## config.mk

```make
export PLATFORM = asap7
export DESIGN_NAME = mire_gen
export DESIGN_NICKNAME = d
export VERILOG_FILES = /design/src/rtl/mire_gen.sv
export SDC_FILE = /design/constraint.sdc
export NUM_CORES = 1
export LEC_CHECK = 0
export BUFFER_PORTS_ARGS = -buffer_cell BUFx2_ASAP7_75t_R
export CELL_PAD_IN_SITES_DETAIL_PLACEMENT = 2
export CELL_PAD_IN_SITES_GLOBAL_PLACEMENT = 2
export CORE_UTILIZATION = 32
export CORNER = BC
export CTS_CLUSTER_DIAMETER = 15
export DETAILED_ROUTE_END_ITERATION = 12
export HOLD_SLACK_MARGIN = 6.0
export PLACE_DENSITY_LB_ADDON = 0.08
export SLEW_MARGIN = 20
export SYNTH_ARGS = -nofsm -noshare
export SYNTH_HDL_FRONTEND = slang
export SYNTH_SLANG_ARGS = --single-unit
export TNS_END_PERCENT = 100
```

## constraint.sdc

```tcl
# times in ps, capacitances in fF
create_clock -name clk -period 310 [get_ports clk]
set_input_delay 62 -clock clk [delete_from_list [all_inputs] [get_ports clk]]
set_output_delay 62 -clock clk [all_outputs]
set_load 2 [all_outputs]
```

## src/rtl/mire_gen.sv

```systemverilog
// mire_gen - test-pattern generator and Wishbone write master.
//
// Writes one frame of HDISP x VDISP pixels (0x00RRGGBB) starting at byte
// address BASE_ADR, then starts the next frame. Each bus cycle carries at
// most BURST acknowledged beats. Every bus cycle is followed by exactly one
// idle cycle.
//
// Patterns (mode, sampled at frame start):
//   0 grid, 1 colour bars, 2 horizontal gray ramp, 3 solid colour
//
// Ports:
//   clk          system clock
//   rst          synchronous active-high reset
//   en           run request. A burst that has started always completes.
//   mode, color  pattern select and mode-3 colour, latched at frame start
//   wshb_*       Wishbone master write port (byte addresses)
//   frame_done   one-cycle pulse after the last pixel of a frame is acked
//
// Build option:
//   MIRE_GEN_CTI_EN  defined: wshb_cti is 3'b010 on every beat and 3'b111 on
//                    the last beat of each bus cycle.
//                    undefined: wshb_cti is 3'b000 (classic cycles).
//
// State table:
//   state   | meaning
//   S_IDLE  | bus idle, waiting for en
//   S_BURST | cyc/stb high, one pixel per ack
//   S_GAP   | single idle cycle between bus cycles; frame-start relatch
module mire_gen #(
  parameter int          HDISP    = 800,
  parameter int          VDISP    = 480,
  parameter int          BURST    = 64,
  parameter int          GRID     = 16,
  parameter logic [31:0] BASE_ADR = 32'h0
) (
  input  logic        clk,
  input  logic        rst,
  input  logic        en,
  input  logic [1:0]  mode,
  input  logic [23:0] color,
  output logic        wshb_cyc,
  output logic        wshb_stb,
  output logic        wshb_we,
  output logic [3:0]  wshb_sel,
  output logic [31:0] wshb_adr,
  output logic [31:0] wshb_dat_ms,
  output logic [2:0]  wshb_cti,
  output logic [1:0]  wshb_bte,
  input  logic        wshb_ack,
  output logic        frame_done
);

  localparam int XW = (HDISP > 1) ? $clog2(HDISP) : 1;
  localparam int YW = (VDISP > 1) ? $clog2(VDISP) : 1;
  localparam int BW = (BURST > 1) ? $clog2(BURST) : 1;

  typedef enum logic [1:0] {S_IDLE, S_BURST, S_GAP} state_t;

  state_t      state, state_nxt;
  logic [XW-1:0] x;
  logic [YW-1:0] y;
  logic [BW-1:0] beat;
  logic [31:0] adr;
  logic [1:0]  mode_q;
  logic [23:0] color_q;
  logic        frame_done_q;

  logic ack_ok, x_last, y_last, px_last, burst_end, at_origin, latch;

  // Acks outside a bus cycle are ignored.
  assign ack_ok    = (state == S_BURST) && wshb_ack;
  assign x_last    = (x == XW'(HDISP - 1));
  assign y_last    = (y == YW'(VDISP - 1));
  assign px_last   = x_last && y_last;
  assign burst_end = (beat == BW'(BURST - 1)) || px_last;
  assign at_origin = (x == '0) && (y == '0);

  // In GAP the position can only be the origin right after a frame wrap,
  // because at least one pixel was acked in the preceding burst.
  assign latch = ((state == S_IDLE) && en && at_origin) ||
                 ((state == S_GAP) && at_origin);

  // state register and datapath
  always_ff @(posedge clk) begin
    if (rst) begin
      state        <= S_IDLE;
      x            <= '0;
      y            <= '0;
      beat         <= '0;
      adr          <= BASE_ADR;
      mode_q       <= 2'd0;
      color_q      <= 24'd0;
      frame_done_q <= 1'b0;
    end else begin
      state        <= state_nxt;
      frame_done_q <= ack_ok && px_last;

      if (latch) begin
        mode_q  <= mode;
        color_q <= color;
      end

      if (state == S_GAP)
        beat <= '0;
      else if (ack_ok)
        beat <= beat + 1'b1;

      if (ack_ok) begin
        adr <= px_last ? BASE_ADR : adr + 32'd4;
        if (x_last) begin
          x <= '0;
          y <= y_last ? '0 : y + 1'b1;
        end else begin
          x <= x + 1'b1;
        end
      end
    end
  end

  // next-state logic
  always_comb begin
    state_nxt = state;
    case (state)
      S_IDLE:  if (en) state_nxt = S_BURST;
      S_BURST: if (ack_ok && burst_end) state_nxt = S_GAP;
      S_GAP:   state_nxt = en ? S_BURST : S_IDLE;
      default: state_nxt = S_IDLE;
    endcase
  end

  // bus outputs
  always_comb begin
    wshb_cyc = (state == S_BURST);
    wshb_stb = (state == S_BURST);
    wshb_cti = 3'b000;
`ifdef MIRE_GEN_CTI_EN
    if (state == S_BURST)
      wshb_cti = burst_end ? 3'b111 : 3'b010;
`endif
  end

  assign wshb_we    = 1'b1;
  assign wshb_sel   = 4'hF;
  assign wshb_bte   = 2'b00;
  assign wshb_adr   = adr;
  assign frame_done = frame_done_q;

  // pixel data, purely a function of position and latched settings
  logic [2:0] bar;
  logic [7:0] gray;
  logic       grid_hit;

  always_comb begin
    grid_hit = ((32'(x) & 32'(GRID - 1)) == 32'd0) ||
               ((32'(y) & 32'(GRID - 1)) == 32'd0);
    bar      = 3'((32'(x) * 32'd8) / 32'(HDISP));
    gray     = 8'(x);
    case (mode_q)
      2'd0:    wshb_dat_ms = grid_hit ? 32'h00FF_FFFF : 32'h0;
      2'd1:    wshb_dat_ms = {8'h00, {8{bar[2]}}, {8{bar[1]}}, {8{bar[0]}}};
      2'd2:    wshb_dat_ms = {8'h00, gray, gray, gray};
      default: wshb_dat_ms = {8'h00, color_q};
    endcase
  end

endmodule

```

Yosys cells after proc, flatten, opt, wreduce, memory -nomap -nowiden
Index checks and enable logic that the tools add are counted.
{"block": "classes", "n_addsub": 4, "div_mod_pow": 1, "eq_ne": 9, "muxes": 9, "reduce_logical": 20}
{"operator": "24-bit one-hot mux with 3 select lines", "count": 1}
{"operator": "32-bit zero test", "count": 2}
{"operator": "32-bit by 3-bit adder with 32-bit output (second input constant)", "count": 1}
{"operator": "13-bit by 10-bit divider with 32-bit output (second input constant)", "count": 1}
{"operator": "32-bit two-way mux", "count": 1}
{"operator": "24-bit two-way mux", "count": 1}
{"operator": "10-bit by 1-bit adder with 10-bit output (second input constant)", "count": 1}
{"operator": "10-bit equality test (second input constant)", "count": 1}
{"operator": "10-bit zero test", "count": 1}
{"operator": "10-bit two-way mux", "count": 1}
{"operator": "9-bit by 1-bit adder with 9-bit output (second input constant)", "count": 1}
{"operator": "9-bit equality test (second input constant)", "count": 1}
{"operator": "9-bit zero test", "count": 1}
{"operator": "9-bit two-way mux", "count": 1}
{"operator": "1-bit logical AND", "count": 8}
{"operator": "6-bit by 1-bit adder with 6-bit output (second input constant)", "count": 1}
{"operator": "6-bit equality test (second input constant)", "count": 1}
{"operator": "2-bit one-hot mux with 3 select lines", "count": 1}
{"operator": "2-bit by 1-bit equality test with 1-bit output (second input constant)", "count": 2}
{"operator": "2-bit equality test (second input constant)", "count": 2}
{"operator": "2-bit zero test", "count": 2}
{"operator": "2-bit two-way mux", "count": 2}
{"operator": "2-bit AND reduction", "count": 2}
{"operator": "1-bit logical OR", "count": 3}
{"operator": "4 further kinds", "count": 4}
{"block": "totals", "register_bits": 86, "input_bits": 30, "out_inout_bits": 77}

Logic depth before layout (Yosys ltp)
Gate-level depths: netlist of the first run.
{"block": "logic_depth", "depth_word": 6, "mapped_depth": 11}

Worst setup path after synthesis of the first run
No wires, ideal clock.
{"block": "synth_path", "kind": "input to register", "startpoint": "in wshb_ack", "endpoint": "reg adr[28], in the netlist wshb_adr[28]", "setup_ps": 14.9, "arrival_time_ps": 315.4, "t_required_ps": 295.1, "setup_slack_ps": -20.3, "path_stages": 9, "n_path_buf": 1, "path_cell_list": "INVx1 > OR5x1 > OR5x1 > OR5x1 > BUFx3 > OR5x1 > OR5x1 > XNOR2x1 > AND2x4"}
{"block": "synth_via", "elab_chain_len": 1}
{"item": "start, declared", "line": "49", "text": "input logic wshb_ack,"}
{"item": "1-bit logical AND", "line": "71", "text": "assign ack_ok = (state == S_BURST) && wshb_ack;"}
{"item": "end signal, assigned", "line": "109", "text": "adr <= px_last ? BASE_ADR : adr + 32'd4;"}
{"item": "end, declared", "line": "63", "text": "logic [31:0] adr;"}
No other way between the ends.
A chain may end at the register's enable or synchronous reset.

Worst setup path after layout of the first run
{"block": "layout_path", "startpoint": "reg x[8]", "endpoint": "out wshb_dat_ms[3]"}
{"block": "layout_via", "elab_chain_len": 2}
{"item": "start, declared", "line": "60", "text": "logic [XW-1:0] x;"}
{"item": "start signal, assigned", "line": "114", "text": "x <= x + 1'b1;"}
{"item": "13-bit by 10-bit divider with 32-bit output", "line": "156", "text": "bar = 3'((32'(x) * 32'd8) / 32'(HDISP));"}
{"item": "24-bit one-hot mux with 3 select lines", "line": "158", "text": "case (mode_q)"}
{"item": "end, declared", "line": "46", "text": "output logic [31:0] wshb_dat_ms,"}
No other way between the ends.

==> results of run 1 <==
cell type report:
cell class / instances / area [µm²] / share of cell area (%)
clock buffer: 14 / 2.01 / 2.45
clock inverter: 2 / 0.233 / 0.284
inverter: 50 / 2.22 / 2.70
multi-input combinational: 364 / 37.2 / 45.3
sequential: 84 / 24.5 / 29.8
tap: 106 / 3.09 / 3.76
tie: 20 / 0.875 / 1.06
timing repair buffer: 142 / 12.0 / 14.7
cell usage in the layout (no fill, tap or decap), types with 10 or more instances in the layout:
cell type / instances
AND2x2_ASAP7_75t_R: 28
AND3x1_ASAP7_75t_R: 44
AO21x1_ASAP7_75t_R: 37
BUFx2_ASAP7_75t_R: 63
BUFx3_ASAP7_75t_R: 71
DFFHQNx1_ASAP7_75t_R: 82
INVx1_ASAP7_75t_R: 48
NAND2x1_ASAP7_75t_R: 69
OA211x2_ASAP7_75t_R: 32
OA21x2_ASAP7_75t_R: 10
OAI21x1_ASAP7_75t_R: 16
OR2x2_ASAP7_75t_R: 21
OR3x1_ASAP7_75t_R: 27
OR4x1_ASAP7_75t_R: 12
OR5x1_ASAP7_75t_R: 10
TIELOx1_ASAP7_75t_R: 15
XNOR2x2_ASAP7_75t_R: 12
Yosys cell counts (all sizes together):
| cell | n | area share (%) |
|---|---|---|
| NAND3 | 6 | 1.4 |
| OA211 | 32 | 5.5 |
| BUF | 53 | 5.7 |
| INV | 50 | 3.2 |
| AO211 | 1 | 0.34 |
| AND2 | 29 | 3.8 |
| AND4 | 9 | 1.4 |
| NAND2 | 70 | 9.0 |
| OR5 | 10 | 1.7 |
| AND3 | 45 | 5.8 |
| XNOR2 | 13 | 3.1 |
| AO221 | 2 | 0.43 |
| OR3 | 27 | 3.5 |
| OR4 | 12 | 1.8 |
| AO32 | 1 | 0.17 |
| NOR2 | 4 | 0.52 |
| OAI22 | 1 | 0.22 |
| OAI21 | 16 | 2.8 |
| AOI22 | 2 | 0.43 |
| TIEHI | 1 | 0.065 |
| OA31 | 3 | 0.97 |
| TIELO | 1 | 0.065 |
| XOR2 | 7 | 1.7 |
| OR2 | 21 | 2.7 |
| OA22 | 1 | 0.22 |
| DFFHQN | 84 | 36 |
| AO21 | 37 | 4.8 |
| OA21 | 10 | 1.5 |
| AOI21 | 5 | 0.86 |
critical path, stage by stage (launching register included):
cell and delay, ps:
DFFHQNx2_ASAP7_75t_R 54, BUFx6f_ASAP7_75t_R 19, OR2x2_ASAP7_75t_R 19, OA22x2_ASAP7_75t_R 18
AO21x1_ASAP7_75t_R 18, OR3x1_ASAP7_75t_R 21, AO221x1_ASAP7_75t_R 20, OA211x2_ASAP7_75t_R 28
AO21x1_ASAP7_75t_R 17, BUFx6f_ASAP7_75t_R 16, NAND3x1_ASAP7_75t_R 13, BUFx3_ASAP7_75t_R 16
final timing paths:
kind                      from             end  slack, ps  cells after the start
setup / recovery          x[8]  wshb_dat_ms[3]        -64                     11
hold / removal             rst      frame_done         18                      2
setup reg to reg          x[7]            y[7]         29                     10
hold reg to reg   wshb_adr[20]    wshb_adr[20]         45                      1
registers in the layout, indices dropped and copies added (netlist names):
name and cells:
beat 6, color_q 24, frame_done 1, mode_q 2
state 2, wshb_adr 30, x 10, y 9
per-layer routing:
metal | track usage, % | vias to the layer above | routed length [µm]
M1 | - | 2078 | -
M2 | 16.0 | 2796 | 696
M3 | 15.9 | 176 | 846
M4 | 2.35 | 62 | 82
M5 | 1.89 | 0 | 49
M6 | 0 | 0 | 0
M7 | 0 | - | 0
power by group:
part,total [mW],internal (mW),switching [mW]
Sequential,0.439,0.427,0.0116
Combinational,0.175,0.0845,0.0900
Clock,0.329,0.173,0.155
Total,0.942,0.685,0.257
logic make-up (layout without fill, tap and decap cells):
group,after synthesis,count (layout),synth area share (%)
buffers and inverters,103,208,8.96
AOI/OAI and AO/OA,111,111,18.2
DFF,84,84,36.2
other,2,20,0.129
and+or+nand+nor,233,233,31.7
xor gates and xnor gates,20,20,4.76
metrics by stage:
stage	hold slack [ps]	area (µm²)	util (%)
6_report	18.5	82.2	39.7
3_3_place_gp	44.6	79.3	38.3
4_1_cts	16.5	82.0	39.6
5_1_grt	15.8	82.2	39.7
2_1_floorplan	41.8	68.6	-
3_5_place_dp	44.9	79.3	38.3
timing repair:
action / 4_1_cts / 5_1_grt
pin swaps: 20 / 4
gates cloned: 0 / 0
endpoints found under the setup margin: 24 / 24
resized for setup: 21 / 11
setup buffers: 1 / 0
==> results.md, run 1 <==
- The total count of max-transition violations in the final report came to 0.
- The number of synthesized register bits is 84.
- For this configuration, the core starts out at a cell density of 32.7%.
- After detailed routing, the average wire length per cell comes to 2.14 µm.
- Power spread over the standard cell area amounts to 11,500 mW/mm².
- Once routing completed, OpenROAD measured the worst setup slack at -63.5 ps.
- The die covers 274 µm².
- STA classifies the critical path endpoint as an output pin.
- The cell area that synthesis handed to floorplanning was 67.7 µm².
- Entering global routing, the biggest net connects 41 pins.
- The worst min-delay path class is input pin to flop.
- After layout, the design draws a total of 0.942 mW.
- The total wire length after detailed routing is 1680 µm.
- The fraction of final layout cells with drive strength greater than 1 is 41.4%.
- Using the TritonRoute via totals, the vias-per-cell ratio works out to 6.54.
- The startpoint class of the critical path is a flop.
- TritonCTS built the clock tree.
- After detailed placement, the design holds a cell count of 766.
- Measured along the x axis, the die boundary spans 16.5 µm.
- The number of distinct library cells after synthesis is 32.
- Setup repair after global routing could not meet its margin everywhere.
- The tool flagged a number of max-cap violations equal to 0.
- The cell count after synthesis is 553.
- The total iterations of the first detailed-routing run is 4.
- At the end of the flow, the number of nets in the layout was 701.
- The hold violation count in the final report came to 0.
- For the final database, setup skew stands at 4.18 ps.
- The height of the die is 16.5 µm.
- At the later pin of the worst-skew pair, clock insertion delay measures 50 ps.
- The count of port buffers added during placement is 86.
- After clock tree synthesis, the flow added hold-fix buffers numbering 0.
- The H-tree was split into 3 levels.
- The transition time of the tightest slew-check pin is 136 ps.
- The number of fill cells in the layout is 1,312.
- The area growth from synthesis to layout is 21.5%.
- The data arrival at the endpoint of the critical path is 312 ps.
- Headroom to the max-slew limit came out at 57.5%.
- In the routed design, unresolved DRC markers number 0.
- The floorplan has 53 rows.
- The portion of the post-synthesis area used by sequential elements is 36.2%.
- The core region is 207 µm².
- The class of the most critical setup path is flop to output pin.
- Routability-driven placement finished with a final weighted congestion of 0.555.
- A synthesized cell averages 0.122 µm².
- Buffers inserted during clock tree synthesis total 9.
- For this run, the total global-route usage over all layers was measured as 7.46%.
- The final reports fail on negative setup slack.
- The maximum operating frequency is 2680 MHz.
- The required time at the worst-slack endpoint is 248 ps.
- The aggregate global routing overflow is 0.
- The deepest clock path buffer count is 2.
- The flow ran to the end, but the final reports show violations.
- The count of inserted antenna diode cells is 0.
- Along the worst path, the maximum fanout reaches 6.
- The via total after detailed routing is 5,112.
- The CTS sink count is 84.
- Excluding fillers, the count of instances in the completed layout stands at 782.
- The leakage component of the power is 58.6 nW.
- The first global-routing pass estimated 2660 µm of wire.
- The initial DRC count is 90.
- The ratio of final minimum period to clock period is 120%.
- The I/O pin count is 107.
- The setup TNS is -779 ps.
- The number of global-route vias before repair is 5,265.
- Clock-pin slew was measured on the worst setup and hold paths at 22 ps.
- The count of nets left with antenna violations once routing finished came out at 0.
- The total of endpoints with negative setup slack in the final report is 16.
- The master cell of the clock root buffer is BUFx4_ASAP7_75t_R.
- The sum of net half-perimeters after detailed placement is 1300 µm.
- The peak ir drop on the vdd network is 3.72 mV.
- Subtracting the final worst setup slack from the clock period gives 374 ps.
- For this run, the number of Yosys warnings is 1.
- Prior to clock tree synthesis, the placed netlist has a worst setup slack of -11.0 ps.
Note: power is estimated with default switching activity, not from simulation.
==> run 2, diff against run 1 <==
--- a/config.mk
+++ b/config.mk
@@ -6,9 +6,9 @@
 export NUM_CORES = 1
 export LEC_CHECK = 0
 export BUFFER_PORTS_ARGS = -buffer_cell BUFx2_ASAP7_75t_R
-export CELL_PAD_IN_SITES_DETAIL_PLACEMENT = 2
-export CELL_PAD_IN_SITES_GLOBAL_PLACEMENT = 2
-export CORE_UTILIZATION = 32
+export CELL_PAD_IN_SITES_DETAIL_PLACEMENT = 1
+export CELL_PAD_IN_SITES_GLOBAL_PLACEMENT = 1
+export CORE_UTILIZATION = 39
 export CORNER = BC
 export CTS_CLUSTER_DIAMETER = 15
 export DETAILED_ROUTE_END_ITERATION = 12
==> constraint.sdc (replaced) <==
# times in ps, capacitances in fF
create_clock -name clk -period 310 [get_ports clk]
set_input_delay 62 -clock clk [delete_from_list [all_inputs] [get_ports clk]]
set_output_delay 62 -clock clk [all_outputs]
set_load 10 [all_outputs]
==> results.md, run 2 (synthesis results as in run 1) <==
- The count of inserted antenna diode cells is 0.
- The number of remaining DRC errors is 0.
- The routed wire length on M4 is 99 µm.
- The library cell used most frequently in the layout, excluding fill and tap cells, is DFFHQNx1_ASAP7_75t_R.
- After legalization and detailed placement, the total HPWL measured 1170 µm.
- Adding up every negative setup slack in the final design gives -865 ps.
- The slack of the worst reg-to-reg path is 27 ps.
- The flow ran to the end, but the final reports show violations.
- The total wire length after detailed routing is 1520 µm.
- The critical path goes through NOR2x1 > OA211x2 > OA21x2 > OR3x1 > AO221x1 > OA211x2 > AO21x1 > BUFx6f > NAND3x2 > BUFx6f.
- The later pin in the worst-skew pair is clocked with a latency of 49 ps.
- The total count of max-transition violations in the final report is 0.
- TritonCTS created 9 clock buffers.
- The min-delay analysis places its worst path in the category input pin to flop.
- The net switching fraction of the power is 35.3%.
- The CTS sink count is 84.
- The number of nets with antenna violations after routing is 0.
- In this run the tightest slew margin relative to its limit is 58.7%.
- Dividing the detail-routed wire length by the instance count gives 1.96 µm.
- The CTS tree is built.
- The routed wire length on M3 is 759 µm.
- Prior to clock tree synthesis, the placed netlist has a worst setup slack of -31.9 ps.
- The ratio of final minimum period to clock period is 123%.
- The clock period minus final worst setup slack is 381 ps.
- The first global-routing pass estimated 2440 µm of wire.
- From synthesis to final layout, the design area changed by 23.2%.
- Counting along the longest clock path gives a buffer depth of 2.
- The checks that failed: negative setup slack.
- The cell with the largest stage delay on the worst path is DFFHQNx2_ASAP7_75t_R.
- After floorplanning, the core was sized to cover 170 µm².
- The aggregate global routing overflow is 0.
- In this run the horizontal extent of the chip is 15.2 µm.
- The row count is 48.
- The post-cts hold buffer count is 0.
- For this block, the via count after detailed routing is 5,045.
- Per report_power, the sequential group accounts for 45.7% of the total.
- After detailed routing, the number of vias per cell comes to 6.52.
- The max-capacitance violation count is 0.
- The worst hold-check slack is 20.3 ps.
- The height of the die is 15.2 µm.
- The internal power component is 0.619 mW.
- Summed over all nets, the switching power comes to 0.338 mW.
- The count of port buffers added during placement is 86.
- Clock-pin slew was measured on the worst setup and hold paths at 18 ps.
- Global routing used 8.18% of the available tracks.
- The initial DRC count is 82.
- The I/O pin count is 107.
- The hold violation count in the final report is 0.
- After detailed placement, the design holds a cell count of 757.
- The congestion estimate from routability-driven global placement came to 0.553.
- In the final layout, the share of cells above drive strength 1 is 42.3%.
- STA classifies the critical path startpoint as a flop.
- Entering global routing, the biggest net connects 45 pins.
- The transition time of the tightest slew-check pin is 132 ps.
- Dividing total power by cell area gives a power density of 11,500 mW/mm².
- The die footprint is 230 µm².
- The kind of end point of the critical path is an output pin.
- The number of global-route vias before repair is 5,133.
- Once the floorplan was initialized, standard cells occupied 39.8% of the core.
- Along the worst path, the maximum fanout reaches 7.
- The peak ir drop on the vdd network is 2.89 mV.
- The portion of total power attributed to combinational logic is 30.4%.
- Setup violations remaining at the end of the flow were counted as 16.
- STA puts the critical path data required time at 248 ps.
- The clock share of power is 23.9%.
- The smallest setup slack after layout is -70.8 ps.
- Excluding fillers, the count of instances in the completed layout stands at 774.
- Data arrives at the worst endpoint at 319 ps.
- The kind of cell with the highest combined delay on the critical path is compound AO/OA/AOI/OAI gates.
- Setup repair after global routing could not meet its margin everywhere.
- The class of the most critical setup path is flop to output pin.
- The largest clock skew in the final design is 3.30 ps.
- The pre-antenna-repair detailed-routing pass consisted of 4 iterations.
- The maximum operating frequency is 2630 MHz.
- The tree is rooted in a BUFx4_ASAP7_75t_R.
- Leaving out fill and tap cells, the most frequent cells in the layout are 83 x DFFHQNx1_ASAP7_75t_R, 69 x NAND2x1_ASAP7_75t_R, 63 x BUFx2_ASAP7_75t_R.
- After detailed routing, the wire length on M2 is 598 µm.
- Summed over all cells, the static leakage comes to 60.6 nW.
- The register with the most flip-flops in the layout has 30 of them.
- The critical path's largest stage delay is 54 ps.
- The net count reported at finish is 705.
- The number of buffers and inverters on the critical path is 2.
- The H-tree was split into 3 levels.
==> run 2: changes by cell type in the layout (fill, tap and decap cells not counted), moves of 2 or more <==
cell	change
BUFx12_ASAP7_75t_R	-2
BUFx3_ASAP7_75t_R	-18
BUFx6f_ASAP7_75t_R	+22
INVx3_ASAP7_75t_R	+3
NAND3x1_ASAP7_75t_R	-6
NAND3x2_ASAP7_75t_R	+6
==> run 2: what timing repair did <==
item,4_1_cts,5_1_grt
endpoints found under the hold margin,0,0
pin swaps,22,3
setup buffers,3,1
endpoints found under the setup margin,24,24
gates resized for setup,71,8
==> run 2: final timing paths <==
kind / start / to / cells after the start
worst min register to register: wshb_adr[20] / wshb_adr[20] / 1
worst max-delay path: x[8] / wshb_dat_ms[1] / 10
worst max register to register: wshb_adr[2] / wshb_adr[28] / 8
worst min-delay path: rst / frame_done / 2
==> run 2: layout make-up <==
cell class	count	area [µm²]
Clock buffer	10	0.991
Tap cell	96	2.80
Fill cell	1180	86.7
Sequential cell	84	24.5
Tie cell	20	0.875
Inverter	50	2.20
Timing Repair Buffer	146	13.7
Clock inverter	4	0.335
Multi-Input combinational cell	364	38.0
==> run 2: layer usage <==
metal / share of wire [%] / vias up / GRT usage, %
M7: 0 / - / 0
M6: 0 / 0 / 0
M5: 4.0 / 0 / 2.78
M4: 6.5 / 69 / 2.40
M3: 50 / 207 / 17.2
M2: 39 / 2691 / 17.3
M1: - / 2078 / -
==> run 2: per-stage QoR <==
step / util, % / power, mW / cell area (µm²)
floorplan: - / 0.669 / 69.4
global placement: 46.9 / 0.710 / 79.7
detailed placement: 46.9 / 0.711 / 79.7
CTS: 48.8 / 0.958 / 83.1
global route: 49.0 / 0.984 / 83.4
finish: 49.0 / 0.958 / 83.4
==> run 2: power groups by stage <==
stage	sequential, mW	combinational [mW]	clock (mW)
after detailed placement	0.454	0.257	0
after floorplan	0.454	0.215	0
after global routing	0.439	0.300	0.245
after global placement	0.454	0.256	0
after CTS	0.438	0.288	0.232
final	0.438	0.291	0.228
==> run 3, diff against run 2 <==
--- a/config.mk
+++ b/config.mk
@@ -8,6 +8,7 @@
 export BUFFER_PORTS_ARGS = -buffer_cell BUFx2_ASAP7_75t_R
 export CELL_PAD_IN_SITES_DETAIL_PLACEMENT = 1
 export CELL_PAD_IN_SITES_GLOBAL_PLACEMENT = 1
+export CORE_ASPECT_RATIO = 0.9
 export CORE_UTILIZATION = 39
 export CORNER = BC
 export CTS_CLUSTER_DIAMETER = 15
==> results.md, run 3 (synthesis results as in run 1) <==
- The flow ran to the end, but the final reports show violations.
- The final reports fail on negative setup slack.
- Clock tree synthesis inserted a total of 9 buffers.
- For this design, the sink count on the clock tree is 84.
- The total wire length after detailed routing is 1560 µm.
- The leakage component of the power is 62.8 nW.
- In the routed design, unresolved DRC markers number 0.
- The aggregate global routing overflow is 0.
- The hold violation count in the final report is 0.
- The height of the die is 14.5 µm.
- The clock period minus final worst setup slack is 381 ps.
- The worst setup path is launched from a flop.
- The setup TNS is -901 ps.
- The pin count of the biggest net entering global routing is 46.
- Once placement finished, the instance area stood at 79.9 µm².
- The total count of max-transition violations in the final report is 0.
- In the layout the commonest cells are 81 x DFFHQNx1_ASAP7_75t_R, 69 x NAND2x1_ASAP7_75t_R, 62 x BUFx2_ASAP7_75t_R.
- The final critical path takes up 123% of the cycle.
- Based on the critical path, the design can be clocked at up to 2620 MHz.
- The worst min-delay path class is input pin to flop.
- The uppermost layer routed is M5.
- The initial core utilization is 40.3%.
- The minimum setup slack after placement is -28.1 ps.
- The post-cts hold buffer count is 0.
- The max-slew headroom at the worst pin is 58.0%.
- The worst setup path is captured at an output pin.
- Max-cap violations in this run came to 0.
- Setup repair after global routing could not meet its margin everywhere.
- The H-tree generated during clock tree synthesis spans 3 levels.
- The floorplan has 45 rows.
- The number of standard cells in the final layout excluding fillers is 776.
- The post-route netlist has 43.9% of its cells at a drive strength greater than 1.
- The sum of net half-perimeters after detailed placement is 1180 µm.
- The I/O pin count is 107.
- The number of nets with antenna violations after routing is 0.
- The total iterations of the first detailed-routing run is 4.
- TritonCTS built the clock tree.
- The worst hold-check slack is 19.9 ps.
- The first-pass GRT wire length is 2430 µm.
- The number of global-route vias before repair is 5,220.
- The area growth from synthesis to layout is 25.2%.
- In the global route stage, overall resource usage came out at 8.20%.
- For this block, the initial DRC count from the detailed router was 70.
- Setup violations remaining at the end of the flow were counted as 16.
- The clock passes through at most 2 buffers.
- The ratio of routed vias to standard cells is 6.69.
- The clock transition at the register clock pins on the worst setup and hold paths after CTS is 20 ps.
- The master cell of the clock root buffer is BUFx4_ASAP7_75t_R.
- The die footprint is 230 µm².
- After detailed routing, the M3 layer carries 752 µm of wire.
- In the final design database the tool counted 712 nets.
- The final cell area excluding filler cells is 84.7 µm².
- For this block, wires on M2 add up to 634 µm.
- STA puts the critical path data arrival time at 319 ps.
- Power spread over the standard cell area amounts to 11,900 mW/mm².
- The count of inserted antenna diode cells is 0.
- In this run, placement finished with an instance count of 752.
- The detailed router placed 5,194 vias in this run.
- In this run the horizontal extent of the chip is 15.9 µm.
- The most common library cell in the layout ignoring fill and taps is DFFHQNx1_ASAP7_75t_R.
- The required time at the worst-slack endpoint is 248 ps.
- The detail-routed net length per standard cell is 2.01 µm.
- The congestion estimate from routability-driven global placement came to 0.560.
- The critical path in this run is classified as flop to output pin.
- During placement, the flow inserted port buffers numbering 86.
- At the later pin of the worst-skew pair, clock insertion delay measures 50 ps.
- The transition time of the tightest slew-check pin is 134 ps.
- In this run the worst path has a maximum fanout of 5.
- The smallest setup slack after layout is -71.4 ps.
- VDD sags by at most 3.18 mV.
- The standard cell core area is 168 µm².
- Clock skew on the completed layout was measured at 4.23 ps.
- The register with the most flip-flops in the layout has 30 of them.
- The routed design uses 103 µm of M4 wire.
## run 3: cell types whose count changed in the layout (fill, tap and decap cells not counted), moves of 2 or more
cell                  previous run  this run
INVx1_ASAP7_75t_R               49        47
INVx3_ASAP7_75t_R                3         1
DFFHQNx2_ASAP7_75t_R             1         3
DFFHQNx1_ASAP7_75t_R            83        81
INVx2_ASAP7_75t_R                1         3
BUFx12_ASAP7_75t_R               0         2
BUFx6f_ASAP7_75t_R              31        36
INVx5_ASAP7_75t_R                0         3
## run 3: worst paths after layout
kind,start,to,slack [ps],cells past startpoint
worst min-delay path,rst,frame_done,20,2
worst max-delay path,x[8],wshb_dat_ms[5],-71,11
worst min register to register,wshb_adr[20],wshb_adr[20],44,1
worst max register to register,wshb_adr[4],wshb_adr[28],16,8
## run 3: cell type report
cell class	instances	area [µm²]
well taps	90	2.62
tie cells	20	0.875
clock buffers	11	1.39
inverters	50	2.23
clock inverters	4	0.379
repair buffers	153	14.6
flip-flops and latches	84	24.5
multi-input cells	364	38.1
fillers	1156	83.3
## run 3: through the flow
stage	total power, mW	util, %
after floorplan	0.669	-
after global placement	0.711	47.6
after detailed placement	0.712	47.6
after CTS	1.00	49.7
after global routing	1.03	50.4
final	1.01	50.4
## run 3: routing by layer
layer	GRT usage, %	vias to the layer above
M1	-	2094
M7	0	-
M2	17.6	2825
M3	16.4	201
M5	2.63	0
M6	0	0
M4	3.32	74
## run 3: repair_timing
action	in CTS	in global routing
pin swaps	25	16
gates resized for setup	61	23
setup buffers	5	6
endpoints found under the setup margin	24	24
## run 3: power breakdown
part           leakage, nW  total (mW)  internal (mW)  switching (mW)
Clock                 1.44       0.277          0.123           0.155
Combinational         47.4       0.295          0.113           0.182
Sequential            13.9       0.437          0.427          0.0103
Total                 62.8        1.01          0.662           0.347
## run 3: critical path: stages, from the launching register on
cell and delay (ps):
DFFHQNx2_ASAP7_75t_R 55, BUFx6f_ASAP7_75t_R 20, OR2x2_ASAP7_75t_R 19, OA22x2_ASAP7_75t_R 18, AO21x2_ASAP7_75t_R 19, OR3x1_ASAP7_75t_R 21, AO221x1_ASAP7_75t_R 20, OA211x2_ASAP7_75t_R 27
AO21x2_ASAP7_75t_R 21, BUFx6f_ASAP7_75t_R 17, NAND3x2_ASAP7_75t_R 14, BUFx6f_ASAP7_75t_R 18
